**src/rtl/imem_pkg.sv**
```systemverilog
// Shared types and constants for the instruction prefetch buffer.
package imem_pkg;

  typedef enum logic [0:0] {
    IDLE,
    REQ
  } fetch_state_t;

  localparam int unsigned WORD_BYTES = 4;

  typedef struct packed {
    logic [31:0] data;
    logic        err;
  } fetch_entry_t;

endpackage

```
**src/rtl/imem_prefetch_buffer_if.sv**
```systemverilog
// Core fetch port and memory bus of the prefetch buffer; the buffer itself is the slave.
interface imem_prefetch_buffer_if;
  logic        imem_req;
  logic [31:0] imem_addr;
  logic        imem_ready;
  logic [31:0] imem_rdata;
  logic        imem_err;
  logic        bus_req;
  logic [31:0] bus_addr;
  logic        bus_gnt;
  logic        bus_rvalid;
  logic [31:0] bus_rdata;
  logic        bus_err;

  modport master (
    output imem_req, imem_addr, bus_gnt, bus_rvalid, bus_rdata, bus_err,
    input  imem_ready, imem_rdata, imem_err, bus_req, bus_addr
  );

  modport slave (
    input  imem_req, imem_addr, bus_gnt, bus_rvalid, bus_rdata, bus_err,
    output imem_ready, imem_rdata, imem_err, bus_req, bus_addr
  );
endinterface

```
**src/rtl/fetch_fifo.sv**
```systemverilog
// In-order FIFO of fetched words exposing the two oldest entries and the fill count.
module fetch_fifo
  import imem_pkg::*;
#(
  parameter int unsigned DEPTH = 4
) (
  input  logic                     clk,
  input  logic                     rst,
  input  logic                     flush,
  input  logic                     push,
  input  fetch_entry_t             push_data,
  input  logic                     pop,
  output fetch_entry_t             entry0,
  output fetch_entry_t             entry1,
  output logic [$clog2(DEPTH):0]   count
);
  localparam int unsigned PW = $clog2(DEPTH);
  localparam int unsigned CW = PW + 1;

  fetch_entry_t  mem_q [DEPTH];
  logic [PW-1:0] rd_ptr_q, wr_ptr_q;
  logic [CW-1:0] count_q;

  always_ff @(posedge clk or posedge rst) begin
    if (rst) begin
      rd_ptr_q <= '0;
      wr_ptr_q <= '0;
      count_q  <= '0;
      for (int unsigned i = 0; i < DEPTH; i++) mem_q[i] <= '0;
    end else if (flush) begin
      rd_ptr_q <= '0;
      wr_ptr_q <= '0;
      count_q  <= '0;
    end else begin
      if (push) begin
        mem_q[wr_ptr_q] <= push_data;
        wr_ptr_q        <= wr_ptr_q + PW'(1);
      end
      if (pop) rd_ptr_q <= rd_ptr_q + PW'(1);
      count_q <= count_q + CW'(push) - CW'(pop);
    end
  end

  // Pointers wrap naturally because DEPTH is a power of two.
  assign entry0 = mem_q[rd_ptr_q];
  assign entry1 = mem_q[rd_ptr_q + PW'(1)];
  assign count  = count_q;

endmodule

```
**src/rtl/imem_prefetch_buffer.sv**
```systemverilog
// Instruction prefetch buffer: serves core fetches from a FIFO of sequential words and
// refills it over a pipelined req/gnt/rvalid bus, flushing when the PC leaves the stream.
module imem_prefetch_buffer
  import imem_pkg::*;
#(
  parameter int unsigned DEPTH = 4
) (
  input logic                   clk,
  input logic                   rst,
  imem_prefetch_buffer_if.slave ifc
);
  localparam int unsigned CW = $clog2(DEPTH) + 1;

  fetch_state_t  state_q;
  logic          bus_req_q, req_stale_q;
  logic [31:0]   head_addr_q, fetch_addr_q, req_addr_q;
  logic [CW-1:0] outstanding_q, discard_q;

  fetch_entry_t  entry0, entry1, push_data;
  logic [CW-1:0] count, count_d, outstanding_d, discard_d;
  logic [31:0]   addr_a, head_addr_d, fetch_addr_d;
  logic          hit0, hit1, wait_empty, miss, gnt_hs, rsp_drop, push, credit;
  logic          unused_addr_lsbs;

  assign unused_addr_lsbs = ^ifc.imem_addr[1:0];

  always_comb begin
    addr_a     = {ifc.imem_addr[31:2], 2'b00};
    hit0       = ifc.imem_req && (count != '0) && (addr_a == head_addr_q);
    hit1       = ifc.imem_req && !hit0 && (count >= CW'(2)) &&
                 (addr_a == head_addr_q + WORD_BYTES);
    // Empty buffer on the expected address: the fill is coming, so wait rather than flush.
    wait_empty = (count == '0) && (addr_a == head_addr_q);
    miss       = ifc.imem_req && !hit0 && !hit1 && !wait_empty;

    gnt_hs    = bus_req_q && ifc.bus_gnt;
    rsp_drop  = ifc.bus_rvalid && (discard_q != '0);
    push      = ifc.bus_rvalid && !rsp_drop && !miss;
    push_data = '{data: ifc.bus_rdata, err: ifc.bus_err};

    outstanding_d = outstanding_q + CW'(gnt_hs) - CW'(ifc.bus_rvalid);
    // On a flush every read still in flight after this edge is stale.
    discard_d     = miss ? outstanding_d
                         : discard_q + CW'(gnt_hs && req_stale_q) - CW'(rsp_drop);
    count_d       = miss ? '0 : count + CW'(push) - CW'(hit1);

    head_addr_d  = miss ? addr_a : (hit1 ? head_addr_q + WORD_BYTES : head_addr_q);
    fetch_addr_d = miss ? addr_a
                 : (gnt_hs && !req_stale_q) ? fetch_addr_q + WORD_BYTES : fetch_addr_q;
    credit       = (32'(count_d) + 32'(outstanding_d)) < DEPTH;

    ifc.imem_ready = hit0 || hit1;
    ifc.imem_rdata = hit1 ? entry1.data : (hit0 ? entry0.data : '0);
    ifc.imem_err   = hit1 ? entry1.err  : (hit0 && entry0.err);
  end

  always_ff @(posedge clk or posedge rst) begin
    if (rst) begin
      state_q       <= IDLE;
      bus_req_q     <= 1'b0;
      req_stale_q   <= 1'b0;
      req_addr_q    <= '0;
      head_addr_q   <= '0;
      fetch_addr_q  <= '0;
      outstanding_q <= '0;
      discard_q     <= '0;
    end else begin
      head_addr_q   <= head_addr_d;
      fetch_addr_q  <= fetch_addr_d;
      outstanding_q <= outstanding_d;
      discard_q     <= discard_d;
      unique case (state_q)
        IDLE: begin
          if (ifc.imem_req && credit) begin
            state_q     <= REQ;
            bus_req_q   <= 1'b1;
            req_addr_q  <= fetch_addr_d;
            req_stale_q <= 1'b0;
          end
        end
        REQ: begin
          if (ifc.bus_gnt) begin
            req_stale_q <= 1'b0;
            if (ifc.imem_req && credit) begin
              req_addr_q <= fetch_addr_d;
            end else begin
              state_q   <= IDLE;
              bus_req_q <= 1'b0;
            end
          end else if (miss) begin
            // Ungranted request is never retracted; its response will be dropped.
            req_stale_q <= 1'b1;
          end
        end
        default: begin
          state_q   <= IDLE;
          bus_req_q <= 1'b0;
        end
      endcase
    end
  end

  assign ifc.bus_req  = bus_req_q;
  assign ifc.bus_addr = req_addr_q;

  fetch_fifo #(
    .DEPTH(DEPTH)
  ) u_fifo (
    .clk      (clk),
    .rst      (rst),
    .flush    (miss),
    .push     (push),
    .push_data(push_data),
    .pop      (hit1),
    .entry0   (entry0),
    .entry1   (entry1),
    .count    (count)
  );

endmodule

```
**src/flat_wrapper.sv**
```systemverilog
// flat-port wrapper written by rule: the top's interface ports become plain ports
module imem_prefetch_buffer_flat import imem_pkg::*;
#(
  parameter int unsigned DEPTH = 4
)
  (clk, rst, ifc_imem_req, ifc_imem_addr, ifc_bus_gnt, ifc_bus_rvalid, ifc_bus_rdata, ifc_bus_err, ifc_imem_ready, ifc_imem_rdata, ifc_imem_err, ifc_bus_req, ifc_bus_addr);
  imem_prefetch_buffer_if ifc_i ();
  input logic clk;
  input logic rst;
  input wire logic [$bits(ifc_i.imem_req)-1:0] ifc_imem_req;
  input wire logic [$bits(ifc_i.imem_addr)-1:0] ifc_imem_addr;
  input wire logic [$bits(ifc_i.bus_gnt)-1:0] ifc_bus_gnt;
  input wire logic [$bits(ifc_i.bus_rvalid)-1:0] ifc_bus_rvalid;
  input wire logic [$bits(ifc_i.bus_rdata)-1:0] ifc_bus_rdata;
  input wire logic [$bits(ifc_i.bus_err)-1:0] ifc_bus_err;
  output wire logic [$bits(ifc_i.imem_ready)-1:0] ifc_imem_ready;
  output wire logic [$bits(ifc_i.imem_rdata)-1:0] ifc_imem_rdata;
  output wire logic [$bits(ifc_i.imem_err)-1:0] ifc_imem_err;
  output wire logic [$bits(ifc_i.bus_req)-1:0] ifc_bus_req;
  output wire logic [$bits(ifc_i.bus_addr)-1:0] ifc_bus_addr;
  assign ifc_i.imem_req = ifc_imem_req;
  assign ifc_i.imem_addr = ifc_imem_addr;
  assign ifc_i.bus_gnt = ifc_bus_gnt;
  assign ifc_i.bus_rvalid = ifc_bus_rvalid;
  assign ifc_i.bus_rdata = ifc_bus_rdata;
  assign ifc_i.bus_err = ifc_bus_err;
  assign ifc_imem_ready = ifc_i.imem_ready;
  assign ifc_imem_rdata = ifc_i.imem_rdata;
  assign ifc_imem_err = ifc_i.imem_err;
  assign ifc_bus_req = ifc_i.bus_req;
  assign ifc_bus_addr = ifc_i.bus_addr;
  imem_prefetch_buffer #(.DEPTH(DEPTH)) u_core (.clk(clk), .rst(rst), .ifc(ifc_i));
endmodule
```
**config.mk**
```make
export PLATFORM = asap7
export DESIGN_NAME = imem_prefetch_buffer_flat
export DESIGN_NICKNAME = d
export VERILOG_FILES = /design/src/rtl/imem_pkg.sv /design/src/rtl/imem_prefetch_buffer_if.sv /design/src/rtl/fetch_fifo.sv /design/src/rtl/imem_prefetch_buffer.sv /design/src/flat_wrapper.sv
export SDC_FILE = /design/constraint.sdc
export NUM_CORES = 1
export LEC_CHECK = 0
export ABC_AREA = 1
export BUFFER_PORTS_ARGS = -buffer_cell BUFx2_ASAP7_75t_R
export CORE_ASPECT_RATIO = 2
export CORE_MARGIN = 2
export CORE_UTILIZATION = 55
export CORNER = BC
export DETAILED_ROUTE_END_ITERATION = 6
export PLACE_DENSITY_LB_ADDON = 0.25
export SLEW_MARGIN = 20
export SYNTH_ARGS = -nofsm -noshare
export SYNTH_HDL_FRONTEND = slang
export SYNTH_HIERARCHICAL = 1
export SYNTH_MINIMUM_KEEP_SIZE = 0
export SYNTH_SLANG_ARGS = --single-unit
```
**constraint.sdc**
```tcl
# times in ps, capacitances in fF
create_clock -name clk -period 610 [get_ports clk]
set_input_delay 122 -clock clk [delete_from_list [all_inputs] [get_ports clk]]
set_output_delay 122 -clock clk [all_outputs]
set_load 3 [all_outputs]
```
**asap7_excerpts/config.mk**
```make
# Some lines of asap7/config.mk
# A value set with ?= is a default, which the design's own settings replace.
export DONT_USE_CELLS          = *x1p*_ASAP7* *xp*_ASAP7*
export DONT_USE_CELLS          += SDF* ICG*
export PLACE_DENSITY ?= 0.60
export MIN_ROUTING_LAYER       ?= M2
export MIN_CLK_ROUTING_LAYER   ?= M4
export MAX_ROUTING_LAYER       ?= M7
```
**asap7_excerpts/tech.lef**
```lef
# Some lines of asap7/lef/asap7_tech_1x_201209.lef
LAYER M1
  TYPE ROUTING ;
  DIRECTION VERTICAL ;
  PITCH 0.036 ;
  WIDTH 0.018 ;
END M1
LAYER M2
  TYPE ROUTING ;
  DIRECTION HORIZONTAL ;
  WIDTH 0.018 ;
  PITCH 0.045 0.036 ;
END M2
LAYER M3
  TYPE ROUTING ;
  DIRECTION VERTICAL ;
  PITCH 0.036 ;
  WIDTH 0.018 ;
END M3
LAYER M4
  TYPE ROUTING ;
  DIRECTION HORIZONTAL ;
  PITCH 0.048 ;
  WIDTH 0.024 ;
END M4
LAYER M5
  TYPE ROUTING ;
  DIRECTION VERTICAL ;
  PITCH 0.048 ;
  WIDTH 0.024 ;
END M5
LAYER M6
  TYPE ROUTING ;
  DIRECTION HORIZONTAL ;
  PITCH 0.064 ;
  WIDTH 0.032 ;
END M6
LAYER M7
  TYPE ROUTING ;
  DIRECTION VERTICAL ;
  PITCH 0.064 ;
  WIDTH 0.032 ;
  TYPE ROUTING ;
  DIRECTION VERTICAL ;
END M7
# Some lines of asap7/lef/asap7sc7p5t_28_R_1x_220121a.lef
SITE asap7sc7p5t
  CLASS CORE ;
  SIZE 0.054 BY 0.270 ;
END asap7sc7p5t
```
**asap7_excerpts/setRC.tcl**
```tcl
# Some lines of asap7/setRC.tcl
# kohm/um and fF/um, for estimates until the routed wires are extracted.
set_layer_rc -layer M2 -resistance 4.62311E-02 -capacitance 1.84542E-01
set_layer_rc -layer M3 -resistance 3.63251E-02 -capacitance 1.53955E-01
set_layer_rc -layer M4 -resistance 2.03083E-02 -capacitance 1.89434E-01
set_layer_rc -layer M5 -resistance 1.93005E-02 -capacitance 1.71593E-01
set_layer_rc -layer M6 -resistance 1.18619E-02 -capacitance 1.76146E-01
set_layer_rc -layer M7 -resistance 1.25311E-02 -capacitance 1.47030E-01
set_wire_rc -signal -resistance 3.23151E-02 -capacitance 1.73323E-01
set_wire_rc -clock -resistance 5.13971E-02 -capacitance 1.44549E-01
```
**asap7_excerpts/cells.lib**
```liberty
/* An excerpt, not the whole library; the values are those that the flow read. It holds, for a
   selection of cell families, the type with the most instances after synthesis of run 1. It also
   covers part of the worst setup path after layout of run 1. Some of that path's arcs have their
   delay table, in full. Further tables are examples, with their first few index points only. Units
   and nominal conditions, the same in each file, are given once. Other cells, attributes and tables
   are omitted. */
/* asap7/lib/NLDM/asap7sc7p5t_INVBUF_RVT_FF_nldm_220122.lib.gz */
library (asap7sc7p5t_INVBUF_RVT_FF_nldm_211120) {
  delay_model : table_lookup;
  capacitive_load_unit (1,ff);
  leakage_power_unit : "1pW";
  time_unit : "1ps";
  voltage_unit : "1V";
  nom_temperature : 0;
  nom_voltage : 0.77;
  operating_conditions (PVT_0P77V_0C) {
    process : 1;
    temperature : 0;
    voltage : 0.77;
  }
  cell (INVx1_ASAP7_75t_R) {
    area : 0.04374;
    leakage_power () {
      value : 32.6162;
    }
    pin (Y) {
      direction : output;
      function : "!A";
    }
    pin (A) {
      direction : input;
      capacitance : 0.683716;
      rise_capacitance : 0.683678;
      fall_capacitance : 0.683716;
    }
  }
}
/* asap7/lib/NLDM/asap7sc7p5t_OA_RVT_FF_nldm_211120.lib.gz */
library (asap7sc7p5t_OA_RVT_FF_nldm_211120) {
  power_lut_template (power_template_7x7_x1) {
    variable_1 : input_transition_time;
    variable_2 : total_output_net_capacitance;
  }
  cell (OAI21x1_ASAP7_75t_R) {
    area : 0.11664;
    leakage_power () {
      value : 91.5746;
    }
    pin (Y) {
      direction : output;
      function : "(!A1 * !A2) + (!B)";
      internal_power () {
        related_pin : "B";
        when : "(!A1 * A2)";
        rise_power (power_template_7x7_x1) {
          index_1 ("5, 10");
          index_2 ("0.72, 1.44, 2.88");
          values ( \
            "0.448331, 0.457, 0.469057", \
            "0.437945, 0.443176, 0.454229" \
          );
        }
      }
    }
    pin (A1) {
      direction : input;
      capacitance : 1.23921;
      rise_capacitance : 1.23921;
      fall_capacitance : 1.22492;
    }
    pin (A2) {
      direction : input;
      capacitance : 1.07892;
      rise_capacitance : 1.07761;
      fall_capacitance : 1.07892;
    }
    pin (B) {
      direction : input;
      capacitance : 1.37889;
      rise_capacitance : 1.37827;
      fall_capacitance : 1.37889;
    }
  }
}
/* asap7/lib/NLDM/asap7sc7p5t_SIMPLE_RVT_FF_nldm_211120.lib.gz */
library (asap7sc7p5t_SIMPLE_RVT_FF_nldm_250407) {
  lu_table_template (delay_template_7x7) {
    variable_1 : input_net_transition;
    variable_2 : total_output_net_capacitance;
  }
  power_lut_template (power_template_7x7) {
    variable_1 : input_transition_time;
    variable_2 : total_output_net_capacitance;
  }
  cell (NAND2x1_ASAP7_75t_R) {
    area : 0.08748;
    cell_leakage_power : 73.0228;
    leakage_power () {
      value : 73.0228;
    }
    pin (Y) {
      direction : output;
      function : "(!A) + (!B)";
      timing () {
        related_pin : "A";
        timing_sense : negative_unate;
        timing_type : combinational;
        cell_rise (delay_template_7x7) {
          index_1 ("5, 10, 20, 40, 80, 160, 320");
          index_2 ("0.72, 1.44, 2.88, 5.76, 11.52, 23.04, 46.08");
          values ( \
            "7.75494, 9.7572, 13.6493, 21.2951, 36.4812, 66.7706, 127.311", \
            "9.39398, 11.4082, 15.3268, 23.0008, 38.2052, 68.507, 129.047", \
            "12.2943, 14.6909, 18.764, 26.4519, 41.6977, 72.0438, 132.584", \
            "16.4925, 19.5726, 24.8797, 33.49, 48.736, 79.0879, 139.679", \
            "22.6271, 26.6672, 33.6571, 44.9163, 62.784, 93.2773, 153.858", \
            "31.9254, 37.2873, 46.4897, 61.2265, 84.8613, 121.191, 182.38", \
            "47.13, 54.009, 65.6682, 85.2453, 116.418, 164.373, 238.201" \
          );
        }
      }
    }
    pin (A) {
      direction : input;
      capacitance : 1.07898;
      rise_capacitance : 1.07898;
      fall_capacitance : 1.04531;
    }
    pin (B) {
      direction : input;
      capacitance : 1.08055;
      rise_capacitance : 1.07894;
      fall_capacitance : 1.08055;
    }
  }
  cell (NOR2x1_ASAP7_75t_R) {
    area : 0.08748;
    cell_leakage_power : 45.8729;
    leakage_power () {
      value : 45.8729;
    }
    pin (Y) {
      direction : output;
      function : "(!A * !B)";
      timing () {
        related_pin : "B";
        timing_sense : negative_unate;
        timing_type : combinational;
        cell_fall (delay_template_7x7) {
          index_1 ("5, 10, 20, 40, 80, 160, 320");
          index_2 ("0.72, 1.44, 2.88, 5.76, 11.52, 23.04, 46.08");
          values ( \
            "5.76459, 7.58798, 11.061, 17.8188, 31.1867, 57.8425, 111.108", \
            "7.09374, 9.07232, 12.5792, 19.3799, 32.7821, 59.4597, 112.744", \
            "8.81029, 11.4265, 15.6103, 22.5113, 35.9617, 62.696, 115.993", \
            "11.1162, 14.5169, 20.0074, 28.5541, 42.3803, 69.1332, 122.453", \
            "14.1667, 18.6409, 25.8586, 37.1815, 54.4579, 82.1005, 135.469", \
            "18.2503, 24.149, 33.5791, 48.4299, 71.3225, 106.142, 161.47", \
            "23.5388, 31.4111, 43.8414, 63.4648, 93.5587, 139.744, 209.659" \
          );
        }
      }
      internal_power () {
        related_pin : "B";
        rise_power (power_template_7x7) {
          index_1 ("5, 10, 20");
          index_2 ("0.72, 1.44");
          values ( \
            "0.582777, 0.596245", \
            "0.567803, 0.578972", \
            "0.565157, 0.570824" \
          );
        }
      }
    }
    pin (A) {
      direction : input;
      capacitance : 1.08944;
      rise_capacitance : 1.05275;
      fall_capacitance : 1.08944;
    }
    pin (B) {
      direction : input;
      capacitance : 1.10419;
      rise_capacitance : 1.10419;
      fall_capacitance : 1.10223;
    }
  }
}
```
Cells and area after synthesis of run 1, for the excerpt's cell types
- instances and area (library cell ; count ; area (um2)):
    NOR2x1 ; 398 ; 34.817
    INVx1 ; 293 ; 12.816
    OAI21x1 ; 268 ; 31.260
    NAND2x1 ; 257 ; 22.482
    types not in the excerpt (33) ; 1018 ; 185.049
    all cells ; 2234 ; 286.424

Worst setup path after layout of run 1, arc by arc
With extracted wires. A load is pins plus wire; the timer also models wire resistance, so a delay can differ from the table's value at that load.
- path type: register to output
- clock arrival at the launching flip-flop: 63.4 ps
- arc by arc (library cell ; pins ; edge in and out ; wire delay to the input (ps) ; input transition (ps) ; fanout ; load (fF) ; arc delay (ps) ; output arrival (ps)):
    DFFASRHQNx1 ; CLK->QN ; rise->rise ; 0.0 ; 14.0 ; 8 ; 10.51 ; 70.8 ; 134.3
    NOR2x1 ; A->Y ; rise->fall ; 2.3 ; 75.5 ; 2 ; 1.94 ; 23.5 ; 160.1
    NAND2x1 ; A->Y ; fall->rise ; 0.2 ; 27.1 ; 2 ; 4.17 ; 24.3 ; 184.6
    NOR2x2 ; B->Y ; rise->fall ; 0.5 ; 33.4 ; 6 ; 9.02 ; 22.5 ; 207.7
    NAND2x1 ; B->Y ; fall->rise ; 1.4 ; 35.5 ; 2 ; 2.80 ; 21.0 ; 230.1
    INVx1 ; A->Y ; rise->fall ; 0.5 ; 28.0 ; 3 ; 4.76 ; 20.6 ; 251.2
    AO21x1 ; A2->Y ; fall->fall ; 1.2 ; 30.6 ; 1 ; 0.59 ; 19.0 ; 271.4
    OR5x1 ; B->Y ; fall->fall ; 0.0 ; 7.0 ; 1 ; 0.71 ; 28.0 ; 299.4
    OR4x1 ; A->Y ; fall->fall ; 0.0 ; 11.1 ; 1 ; 2.46 ; 29.0 ; 328.4
    NOR2x1 ; B->Y ; fall->rise ; 0.6 ; 19.5 ; 1 ; 1.64 ; 12.3 ; 341.4
    NAND3x1 ; A->Y ; rise->fall ; 0.2 ; 16.0 ; 2 ; 1.48 ; 9.4 ; 351.0
    INVx1 ; A->Y ; fall->rise ; 0.1 ; 13.3 ; 1 ; 1.12 ; 8.6 ; 359.7
    NAND2x1 ; B->Y ; rise->fall ; 0.1 ; 10.5 ; 3 ; 4.63 ; 13.9 ; 373.6
    BUFx6f ; A->Y ; fall->fall ; 1.8 ; 25.9 ; 26 ; 40.25 ; 22.9 ; 398.3
    NOR2x1 ; B->Y ; fall->rise ; 22.3 ; 78.1 ; 1 ; 1.16 ; 17.3 ; 437.9
    NOR2x1 ; B->Y ; rise->fall ; 0.0 ; 22.8 ; 1 ; 1.85 ; 13.0 ; 450.9
    BUFx2 ; A->Y ; fall->fall ; 0.3 ; 15.4 ; 1 ; 3.23 ; 19.2 ; 470.5
- data arrival time: 470.8 ps
- data required time: 488.0 ps
- slack: 17.2 ps

==> impl_results.md, run 1 <==
- Outcome: finished clean
- Multi-input gate area: 170.0 sq um
- Gr usage total: 0.1048
- Most used flip-flop cell after synthesis: DFFASRHQNx1
- Clock buffer count from CTS: 14
- Non-filler cells in the finished layout: 2776
- CP required: 488 ps
- Hold WC Path Type: reg2reg
- Routed length on M4: 605 um
- CTS tree: done
- Die width: 20.14 um
- Avg WL per Cell: ~2.3 um
- Vias in the first global route: ~19k
- Post-DP HPWL: 4.826 mm
- Max Cap Viol: 0
- Tmin final: 592.8 ps
- # diodes: 0
- Worst-path clk slew: around 17 ps
- Share of cells above drive strength 1: 0.1815
- Largest net degree at the start of global routing: 72
- Htree depth: 1
- Worst Path Arrival: 471 ps
- Yosys reg bits: 242
- Rows: around 120
- CP Cell Sequence: NOR2x1 -> NAND2x1 -> NOR2x2 -> NAND2x1 -> INVx1 -> AO21x1 -> OR5x1 -> OR4x1 -> NOR2x1 -> NAND3x1 -> INVx1 -> NAND2x1 -> BUFx6f -> NOR2x1 -> NOR2x1 -> BUFx2
- Top routing layer in use: M7
- Sink Count: 242
- Die Y: between 30 and 40 um
- Synth unique cells: 37
- Final Skew: 8.505 ps
- Core Util, Final: 0.6117
- # hold bufs at CTS: 0
- Crit path max-delay cell type: DFFASRHQNx1
- Critical path type: reg2out
- CTS-repair resized insts: 0
- Sequential cell area: 91.74 sq um
- Worst-path fanout max: 26
- Total wire length: 6.485 mm
- Mapped cell area: 286.4 sq um
- Final Cell Area: 312.6 sq um
- Total number of vias: between 15k and 20k
- CP dominant cell by count: NOR2x1
- Input/output buffers: around 130
- Synth warn: 34
- M3 WL post-DR: 3.739 mm
- Slew headroom: 0.3080
- Synth-to-layout area growth: 9.127%
- Placed Cells: 2748
- Iteration-0 DRC Markers: 270
- Fin crit share: 0.9718
- RSZ-0062 raised after global routing: no
- PwrDens: ~6700 nW/um^2
- CP peak stage delay: 71 ps
- Post-CTS setup buffer count: 0
- Setup violations, final: 0
- Synth Instances: ~2.2k
- Final TNS setup: 0 ps
- Final count of hold timing violations: 0
- Top-Level Pins: 137
- Global-route wire length before repair: between 9 and 10 mm
- Lkg Pwr: 164.1 nW
- Startpoint Class: flop
- Syn_area_per_cell: about 0.13 sq um
- CTS max path bufs: 3
- Vias/cell: 7.077
- Max Slew Vio Count: 0
- Worst vdd ir: 4.489 mV
- Tightest Pin Transition: 221.5 ps
- Pre-Repair DR Iteration Count: 5
- Gpl congestion: 0.6853
- Hold_ws: 39.67 ps
- Initial Util: 0.5605
- WL M2: roughly 1.9 mm
- Die Area: 730.4 sq um
- Async S/R FF share, synth: 1.000
- GRT overflow: 0
- Crit end category: output port
- Final ANT Viol Nets: 0
- Clock root buffer: BUFx8
- Nets@finish: roughly 2.6k
- F_max: about 1700 MHz
- Residual DRC: 0
- Filler cells: between 2k and 3k
- Seq/Total Area, Yosys: 0.3203
- Core Region: a little over 500 sq um
- Worst skew pair latency: 67 ps
- Cell Area, Placed: approximately 300 sq um
==> metrics by stage <==
stage / setup slack, ps / power (mW)
2_1_floorplan: 66.47 / 1.515
5_1_grt: 0.5700 / 2.153
3_5_place_dp: 56.56 / 1.636
3_3_place_gp: 60.34 / 1.622
6_report: 17.18 / 2.086
4_1_cts: 10.29 / 2.090
==> cells in the final DEF, fill, tap and decap left out, types with 20 or more instances in the layout <==
master	count
BUFx3	29
AND3x1	68
TIEHIx1	242
NAND3x1	48
BUFx2	135
AOI211x1	52
XNOR2x2	22
DFFASRHQNx1	242
OAI21x1	268
XOR2x2	84
NAND2x1	256
AOI21x1	54
INVx1	291
AND2x2	20
AO21x1	100
NOR2x2	71
OA21x2	41
NOR2x1	397
==> worst paths after layout <==
kind / startpoint / to / slack [ps] / cells after the start
hold reg to reg: u_core/fetch_addr_q[1] / u_core/fetch_addr_q[1] / 40 / 1
setup reg to reg: u_core/head_addr_q[6] / u_core/ifc.bus_addr[25] / 57 / 22
min in group asynchronous: rst / u_core/outstanding_q[1] / 78 / 2
setup / recovery: u_core/head_addr_q[6] / ifc_imem_rdata[21] / 17 / 16
max in group asynchronous: rst / u_core/u_fifo/mem_q[48] / 405 / 3
hold / removal: u_core/fetch_addr_q[1] / u_core/fetch_addr_q[1] / 40 / 1
==> synth_stat cells, drive strengths merged (5+ instances only) <==
master | count | area, sq um
NOR2 | 468 | 45.02
INV | 298 | 13.11
OAI21 | 268 | 31.26
NAND2 | 265 | 23.65
DFFASRHQN | 242 | 91.74
BUF | 136 | 11.59
AO21 | 100 | 8.748
XOR2 | 85 | 13.65
AND3 | 68 | 5.949
AOI21 | 54 | 6.299
AOI211 | 52 | 9.098
NAND3 | 50 | 8.281
OA21 | 41 | 4.184
XNOR2 | 22 | 3.528
AND2 | 20 | 1.750
AO221 | 19 | 2.770
AND4 | 9 | 0.9185
NOR3 | 9 | 1.443
AND5 | 5 | 0.5832
AO22 | 5 | 0.6561
==> report_power, final <==
group / internal, mW / total [mW] / switching (mW) / leakage (nW)
combinational: 0.360 / 0.908 / 0.548 / 132
clock: 0.243 / 0.459 / 0.216 / 5.39
sequential: 0.635 / 0.719 / 0.0842 / 27.2
==> kinds of logic after synthesis <==
kind of cell	synth area share
and+or+nand+nor	0.3091
AOI/OAI and AO/OA	0.2219
buffers and inverters	0.08623
DFF	0.3203
xor gates and xnor gates	0.05996
adders and majority gates	0.002138
other	0.0003054
==> critical path, delay by kind of cell (launching register included) <==
kind                   cells  cell delay (ps)
buffers and inverters      4               71
AO/OA/AOI/OAI              1               19
AND/OR/NAND/NOR           11              214
flip-flops                 1               71
==> cell type report <==
type	instances	share of cell area
Multi-Input combinational cell	1556	0.5439
Clock buffer	20	0.01684
Tie cell	242	0.03387
Tap cell	236	0.02202
Inverter	298	0.04212
Sequential cell	242	0.2935
Clock inverter	3	0.0008863
Timing Repair Buffer	179	0.04683
==> flip-flops by register name, summed over array words and instances (netlist names) <==
name and flops:
u_core/req_stale_q 1, u_core/u_fifo/rd_ptr_q 2, u_core/u_fifo/count 3, u_core/outstanding_q 3, u_core/ifc.bus_req 1, u_core/head_addr_q 30
u_core/state_q 1, u_core/discard_q 3, u_core/fetch_addr_q 32, u_core/ifc.bus_addr 32, u_core/u_fifo/mem_q 132, u_core/u_fifo/wr_ptr_q 2
==> layer usage <==
layer  track usage  up-vias
M1               -     7438
M4         0.02447      129
M3          0.2575     1022
M2          0.1936    11040
M7        0.003559        -
M5         0.02281        9
M6       0.0001661        8
(Power assumes the default switching activity.)
==> run 2, diff against run 1 <==
--- a/config.mk
+++ b/config.mk
@@ -12,7 +12,9 @@
 export CORE_UTILIZATION = 55
 export CORNER = BC
 export DETAILED_ROUTE_END_ITERATION = 6
+export HOLD_SLACK_MARGIN = 15.0
 export PLACE_DENSITY_LB_ADDON = 0.25
+export REMOVE_ABC_BUFFERS = 1
 export SLEW_MARGIN = 20
 export SYNTH_ARGS = -nofsm -noshare
 export SYNTH_HDL_FRONTEND = slang
==> run 2 against run 1 <==
Against the previous run:
- first-iteration DRC count grew 30%
- via count rose by 0.31%
- flip-flop and latch count did not move
- clock power is 0.9% higher
- highest routed layer unchanged
- maximum frequency increased by 0.84%
- clock-buffer cell count decreased by 1
- routed wire length is 0.19% lower
- hold slack improved by 0.84 ps
- final area is 0.19% higher
- global-route usage barely moved
- combinational power is essentially flat
==> impl_results.md, run 2 (synthesized netlist as in run 1, its figures left out) <==
- Vias/cell: 7.094 (+0.23%)
- Tmin final: 587.9 ps (-4.963 ps)
- CP peak stage delay: 71 ps (about the same)
- CP top delay family: simple AND/OR/NAND/NOR gates
- CP dominant cell by count: NOR2x1
- Final count of hold timing violations: 0 (unchanged)
- Largest net degree at the start of global routing: 93 (+29%)
- Vias in the first global route: 18.86k (+1.6%)
- M3 WL post-DR: 3.685 mm (-1.4%)
- Tightest Pin Transition: 283.9 ps (+62.44 ps)
- WP buf/inv: 4 (unchanged)
- Cell Int Power: 1.234 mW (-0.34%)
- CP required: 488 ps (about the same)
- Synth-to-layout area growth: 9.331%
- Fin crit share: 0.9637 (-0.008136)
- CTS max path bufs: 3 (unchanged)
- Comb power frac: 0.434 (about the same)
- Crit path max-delay cell type: DFFASRHQNx1
- Filler cells: 2761 (+1.3%)
- Most common cell after layout, fill and taps aside: NOR2x1
- Startpoint Class: flop
- Residual DRC: 0 (unchanged)
- Post-DP HPWL: 4.733 mm (-1.9%)
- Most frequent cells in the layout: NOR2x1, INVx1, OAI21x1
- Clk network pwr share: 0.222 (+0.002)
- CTS-repair resized insts: 0 (unchanged)
- Outcome: finished clean
- Rows: 118 (unchanged)
- Die Y: 36.27 um (unchanged)
- Worst skew pair latency: 66 ps (about the same)
- Critical path type: reg2out
- Final ANT Viol Nets: 0 (unchanged)
- Worst-path clk slew: 14 ps (-3 ps)
- Max Cap Viol: 0 (unchanged)
- Top-Level Pins: 137 (unchanged)
- Clock buffer count from CTS: 14 (unchanged)
- Max Slew Vio Count: 0 (unchanged)
- Die Area: 730.4 sq um (unchanged)
- Gr usage total: 0.1049 (about the same)
- Gpl congestion: 0.6093 (-11%)
- RSZ-0062 raised after global routing: no
- CTS tree: done
- Sink Count: 242 (unchanged)
- Clock root buffer: BUFx8
- Sequential cell fraction of total power: 0.344 (about the same)
- Initial Util: 0.5605 (unchanged)
- CP Cell Sequence: NOR2x1 -> NAND2x1 -> NOR2x2 -> NAND2x1 -> INVx1 -> AO21x1 -> OR5x1 -> OR4x1 -> NOR2x1 -> NAND3x1 -> INVx1 -> NAND2x1 -> BUFx6f -> NOR2x1 -> NOR2x1 -> BUFx2
- # hold bufs at CTS: 0 (unchanged)
- Slew headroom: 0.1128 (-0.1951)
- Max reg flops: 132 (unchanged)
- WL M2: 1.973 mm (+3.0%)
- Avg WL per Cell: 2.330 um (-0.26%)
- Final TNS setup: 0 ps (unchanged)
- Htree depth: 1 (unchanged)
- Setup violations, final: 0 (unchanged)
- # diodes: 0 (unchanged)
- P_sw: 855.8 uW (+0.89%)
- Core Region: 511.0 sq um (unchanged)
- Pre-Repair DR Iteration Count: 4 (-1)
- Routed length on M4: 557 um (-7.9%)
- Nets@finish: 2607 (+0.038%)
- Global-route wire length before repair: 9.963 mm (+0.69%)
- Input/output buffers: 134 (unchanged)
- Top reg by flops: u_core/u_fifo/mem_q
- Total number of vias: 19.71k (+0.31%)
- Net Sw Frac: 0.4096 (+0.002966)
- GRT overflow: 0 (unchanged)
- Worst-path fanout max: 35 (+35%)
- Worst vdd ir: 4.278 mV (-4.7%)
- Hold WC Path Type: reg2reg
- Die width: 20.14 um (unchanged)
- Worst Path Arrival: 466 ps (-5 ps)
- PwrDens: 6673 nW/um^2 (about the same)
- Hold_ws: 40.51 ps (+0.8382 ps)
- Final Skew: 7.488 ps (-1.017 ps)
- Share of cells above drive strength 1: 0.1821 (+0.0006440)
- F_max: 1701 MHz (+0.84%)
- Iteration-0 DRC Markers: 351 (+30%)
- Lkg Pwr: 164.5 nW (+0.28%)
- Total wire length: 6.473 mm (-0.19%)
- Crit end category: output port
==> run 2: worst paths after layout <==
kind / depth (start not counted) / to / start / slack [ps]
max in group asynchronous: 3 / u_core/head_addr_q[14] / rst / 392
hold reg to reg: 1 / u_core/fetch_addr_q[0] / u_core/fetch_addr_q[0] / 41
min in group asynchronous: 3 / u_core/u_fifo/mem_q[66] / rst / 72
setup reg to reg: 23 / u_core/ifc.bus_addr[2] / u_core/head_addr_q[6] / 80
setup / recovery: 16 / ifc_imem_rdata[29] / u_core/head_addr_q[6] / 22
hold / removal: 1 / u_core/fetch_addr_q[0] / u_core/fetch_addr_q[0] / 41
==> run 2: power by group through the flow <==
stage | Combinational, mW | Clock, mW | Sequential, mW
floorplan | 0.772 | 0 | 0.726
global placement | 0.891 | 0 | 0.730
detailed placement | 0.903 | 0 | 0.733
CTS | 0.905 | 0.469 | 0.721
global route | 0.950 | 0.486 | 0.725
finish | 0.907 | 0.463 | 0.719
==> run 2: metrics by stage <==
stage / worst slack, ps / total power, mW / utilization / instance area [sq um] / std cells
floorplan: -357.1 / 1.498 / - / 285.3 / 2338
global placement: 65.17 / 1.620 / 0.5999 / 306.5 / 2748
detailed placement: 60.06 / 1.635 / 0.5999 / 306.5 / 2748
CTS: 19.09 / 2.096 / 0.6109 / 312.2 / 2772
global route: 3.719 / 2.161 / 0.6129 / 313.1 / 2778
finish: 22.14 / 2.090 / 0.6129 / 313.1 / 2778
==> run 2: layout make-up <==
cell class	count	area, sq um	area share
tie cells	242	10.59	0.03380
clock inverters	5	0.5395	0.001723
inverters	298	13.17	0.04204
flip-flops and latches	242	91.74	0.2930
repair buffers	180	15.13	0.04833
well taps	236	6.882	0.02198
multi-input cells	1556	170.0	0.5429
clock buffers	19	5.088	0.01625
==> run 2: repair_timing <==
item,in CTS,in global routing
endpoints found under the hold margin,0,0
setup buffers,0,4
endpoints found under the setup margin,0,11
==> run 2: layer usage <==
| metal | vias up | part of all wire | global-route usage |
|---|---|---|---|
| M5 | 2 | 0.038 | 0.02849 |
| M2 | 11140 | 0.30 | 0.1988 |
| M3 | 993 | 0.57 | 0.2526 |
| M4 | 129 | 0.086 | 0.02215 |
| M1 | 7442 | - | - |
| M6 | 2 | 0 | 0.00008304 |
| M7 | - | 0.00093 | 0.0009087 |
==> run 3, diff against run 2 <==
--- a/config.mk
+++ b/config.mk
@@ -8,7 +8,6 @@
 export ABC_AREA = 1
 export BUFFER_PORTS_ARGS = -buffer_cell BUFx2_ASAP7_75t_R
 export CORE_ASPECT_RATIO = 2
-export CORE_MARGIN = 2
 export CORE_UTILIZATION = 55
 export CORNER = BC
 export DETAILED_ROUTE_END_ITERATION = 6
==> constraint.sdc (replaced) <==
# times in ps, capacitances in fF
create_clock -name clk -period 610 [get_ports clk]
set_input_delay 122 -clock clk [delete_from_list [all_inputs] [get_ports clk]]
set_output_delay 122 -clock clk [all_outputs]
set_load 2 [all_outputs]
==> run 3 against run 2 <==
Against the previous run:
- first-iteration DRC count shrank 4.6%
- total power shrank 1.2%
- flip-flop and latch count is the same
- critical path depth is the same
- clock power shrank 2%
- setup slack lost 9.6 ps
- die area shrank 15%
- sequential share of layout area grew 0.094 points
- hold slack lost 0.89 ps
- core utilization shrank 0.91 points
- critical endpoint is now ifc_imem_rdata[28]
==> impl_results.md, run 3 (synthesized netlist as in run 1, its figures left out) <==
- Outcome: finished clean
- Most frequent cells in the layout: NOR2x1, INVx1, OAI21x1
- Clock root buffer: BUFx8
- Die width: 18.14 um (-9.9%)
- M3 WL post-DR: 3.740 mm (+1.5%)
- Tightest Pin Transition: 207.9 ps (-76.04 ps)
- Total wire length: 6.372 mm (-1.6%)
- GRT overflow: 0 (unchanged)
- Core Util, Final: 0.6037 (-0.009135)
- CTS max path bufs: 3 (unchanged)
- Tmin final: 597.5 ps (+9.620 ps)
- Synth-to-layout area growth: 8.979%
- Worst-path clk slew: 15 ps (about the same)
- Filler cells: 2798 (+1.3%)
- Top reg by flops: u_core/u_fifo/mem_q
- Iteration-0 DRC Markers: 335 (-4.6%)
- Initial Util: 0.5540 (-0.006575)
- # hold bufs at CTS: 0 (unchanged)
- Gpl congestion: 0.5991 (-1.7%)
- Lkg Pwr: 163.4 nW (-0.68%)
- # diodes: 0 (unchanged)
- Max Cap Viol: 0 (unchanged)
- F_max: 1674 MHz (-1.6%)
- Routed length on M4: 495 um (-11%)
- Hold path depth: 1 (unchanged)
- Rows: 119 (+0.85%)
- Crit end category: output port
- Worst vdd ir: 4.707 mV (+10%)
- Htree depth: 1 (unchanged)
- RSZ-0062 raised after global routing: no
- Startpoint Class: flop
- Die Y: 34.27 um (-5.5%)
- PwrDens: 6614 nW/um^2 (-0.89%)
- Critical path type: reg2out
- Worst slack, placed: 57.75 ps (-2.316 ps)
- Final TNS setup: 0 ps (unchanged)
- Most common cell after layout, fill and taps aside: NOR2x1
- Worst-path fanout max: 35 (unchanged)
- Post-CTS setup buffer count: 0 (unchanged)
- Final ANT Viol Nets: 0 (unchanged)
- Core Region: 517.0 sq um (+1.2%)
- CTS tree: done
- CP required: 488 ps (about the same)
- Final Skew: 9.611 ps (+2.123 ps)
- Hold WC Path Type: reg2reg
- Clock buffer count from CTS: 14 (unchanged)
- Max reg flops: 132 (unchanged)
- Largest net degree at the start of global routing: 99 (+6.5%)
- Input/output buffers: 134 (unchanged)
- Total number of vias: 19.63k (-0.41%)
- WL M2: 1.855 mm (-6.0%)
- Die Area: 621.6 sq um (-15%)
- Worst skew pair latency: 69 ps (+3 ps)
- Top-Level Pins: 137 (unchanged)
- Slew headroom: 0.3505 (+0.2376)
- Vias/cell: 7.080 (-0.19%)
- Post-DP HPWL: 4.563 mm (-3.6%)
- Reg2reg path depth: 22 (-4.3%)
- Sink Count: 242 (unchanged)
- Final count of hold timing violations: 0 (unchanged)
- Max Slew Vio Count: 0 (unchanged)
- Vias in the first global route: 19.01k (+0.81%)
- Setup violations, final: 0 (unchanged)
- Fin crit share: 0.9795 (+0.01577)
- Worst Path Arrival: 475 ps (+10 ps)
- Pre-Repair DR Iteration Count: 4 (unchanged)
- Hold_ws: 39.62 ps (-0.8872 ps)
- Avg WL per Cell: 2.299 um (-1.3%)
- Final setup margin: 12.52 ps (-9.620 ps)
- Share of cells above drive strength 1: 0.1796 (-0.002582)
- Total power: 2.064 mW (-1.2%)
- CTS-repair resized insts: 0 (unchanged)
- Global-route wire length before repair: 9.756 mm (-2.1%)
- Nets@finish: 2601 (-0.23%)
- Gr usage total: 0.1227 (+0.01780)
- Residual DRC: 0 (unchanged)
## run 3: metal layers
layer / up-vias / track usage / part of all wire
M5: 2 / 0.03435 / 0.040
M3: 971 / 0.3041 / 0.59
M7: - / 0.003090 / 0.0030
M1: 7426 / - / -
M2: 11080 / 0.2265 / 0.29
M6: 2 / 0.0006131 / 0.00047
M4: 146 / 0.01760 / 0.078
## run 3: layout make-up
class / instances / area [sq um] / share of cell area
Clock buffer: 17 / 4.841 / 0.01551
Clock inverter: 5 / 0.7727 / 0.002476
Inverter: 298 / 13.17 / 0.04218
Multi-Input combinational cell: 1556 / 170.0 / 0.5447
Sequential cell: 242 / 91.74 / 0.2939
Tap cell: 238 / 6.940 / 0.02223
Tie cell: 242 / 10.59 / 0.03391
Timing Repair Buffer: 174 / 14.08 / 0.04512
## run 3: worst max-delay path, stage by stage (launching register included)
cell         delay (ps)
DFFASRHQNx1          64
NOR2x2               25
NAND2x2              30
NOR2x2               27
NAND2x1              22
INVx1                22
AO21x1               20
OR5x1                28
OR4x1                28
NOR2x1               14
NAND3x1              11
INVx1                 9
NAND2x1              12
BUFx6f               23
NOR2x1               18
NOR2x1               13
BUFx2                17
## run 3: stage by stage
stage / std cells / cell area (sq um)
after floorplan: 2338 / 285.3
after global placement: 2750 / 306.5
after detailed placement: 2750 / 306.5
after CTS: 2772 / 312.1
after global routing: 2772 / 312.1
final: 2772 / 312.1
## run 3: path summary, 6_finish.rpt
check	from	end	slack (ps)
worst min register to register	u_core/fetch_addr_q[0]	u_core/fetch_addr_q[0]	40
worst max-delay path	u_core/head_addr_q[3]	ifc_imem_rdata[28]	13
worst max register to register	u_core/head_addr_q[3]	u_core/ifc.bus_addr[12]	51
min in group asynchronous	rst	u_core/discard_q[1]	90
worst min-delay path	u_core/fetch_addr_q[0]	u_core/fetch_addr_q[0]	40
max in group asynchronous	rst	u_core/u_fifo/mem_q[100]	392
## run 3: report_power, final
group	switching [mW]	internal, mW	leakage, nW
clock	0.224	0.231	5.30
sequential	0.0847	0.634	27.2
combinational	0.533	0.357	131
total	0.841	1.22	163
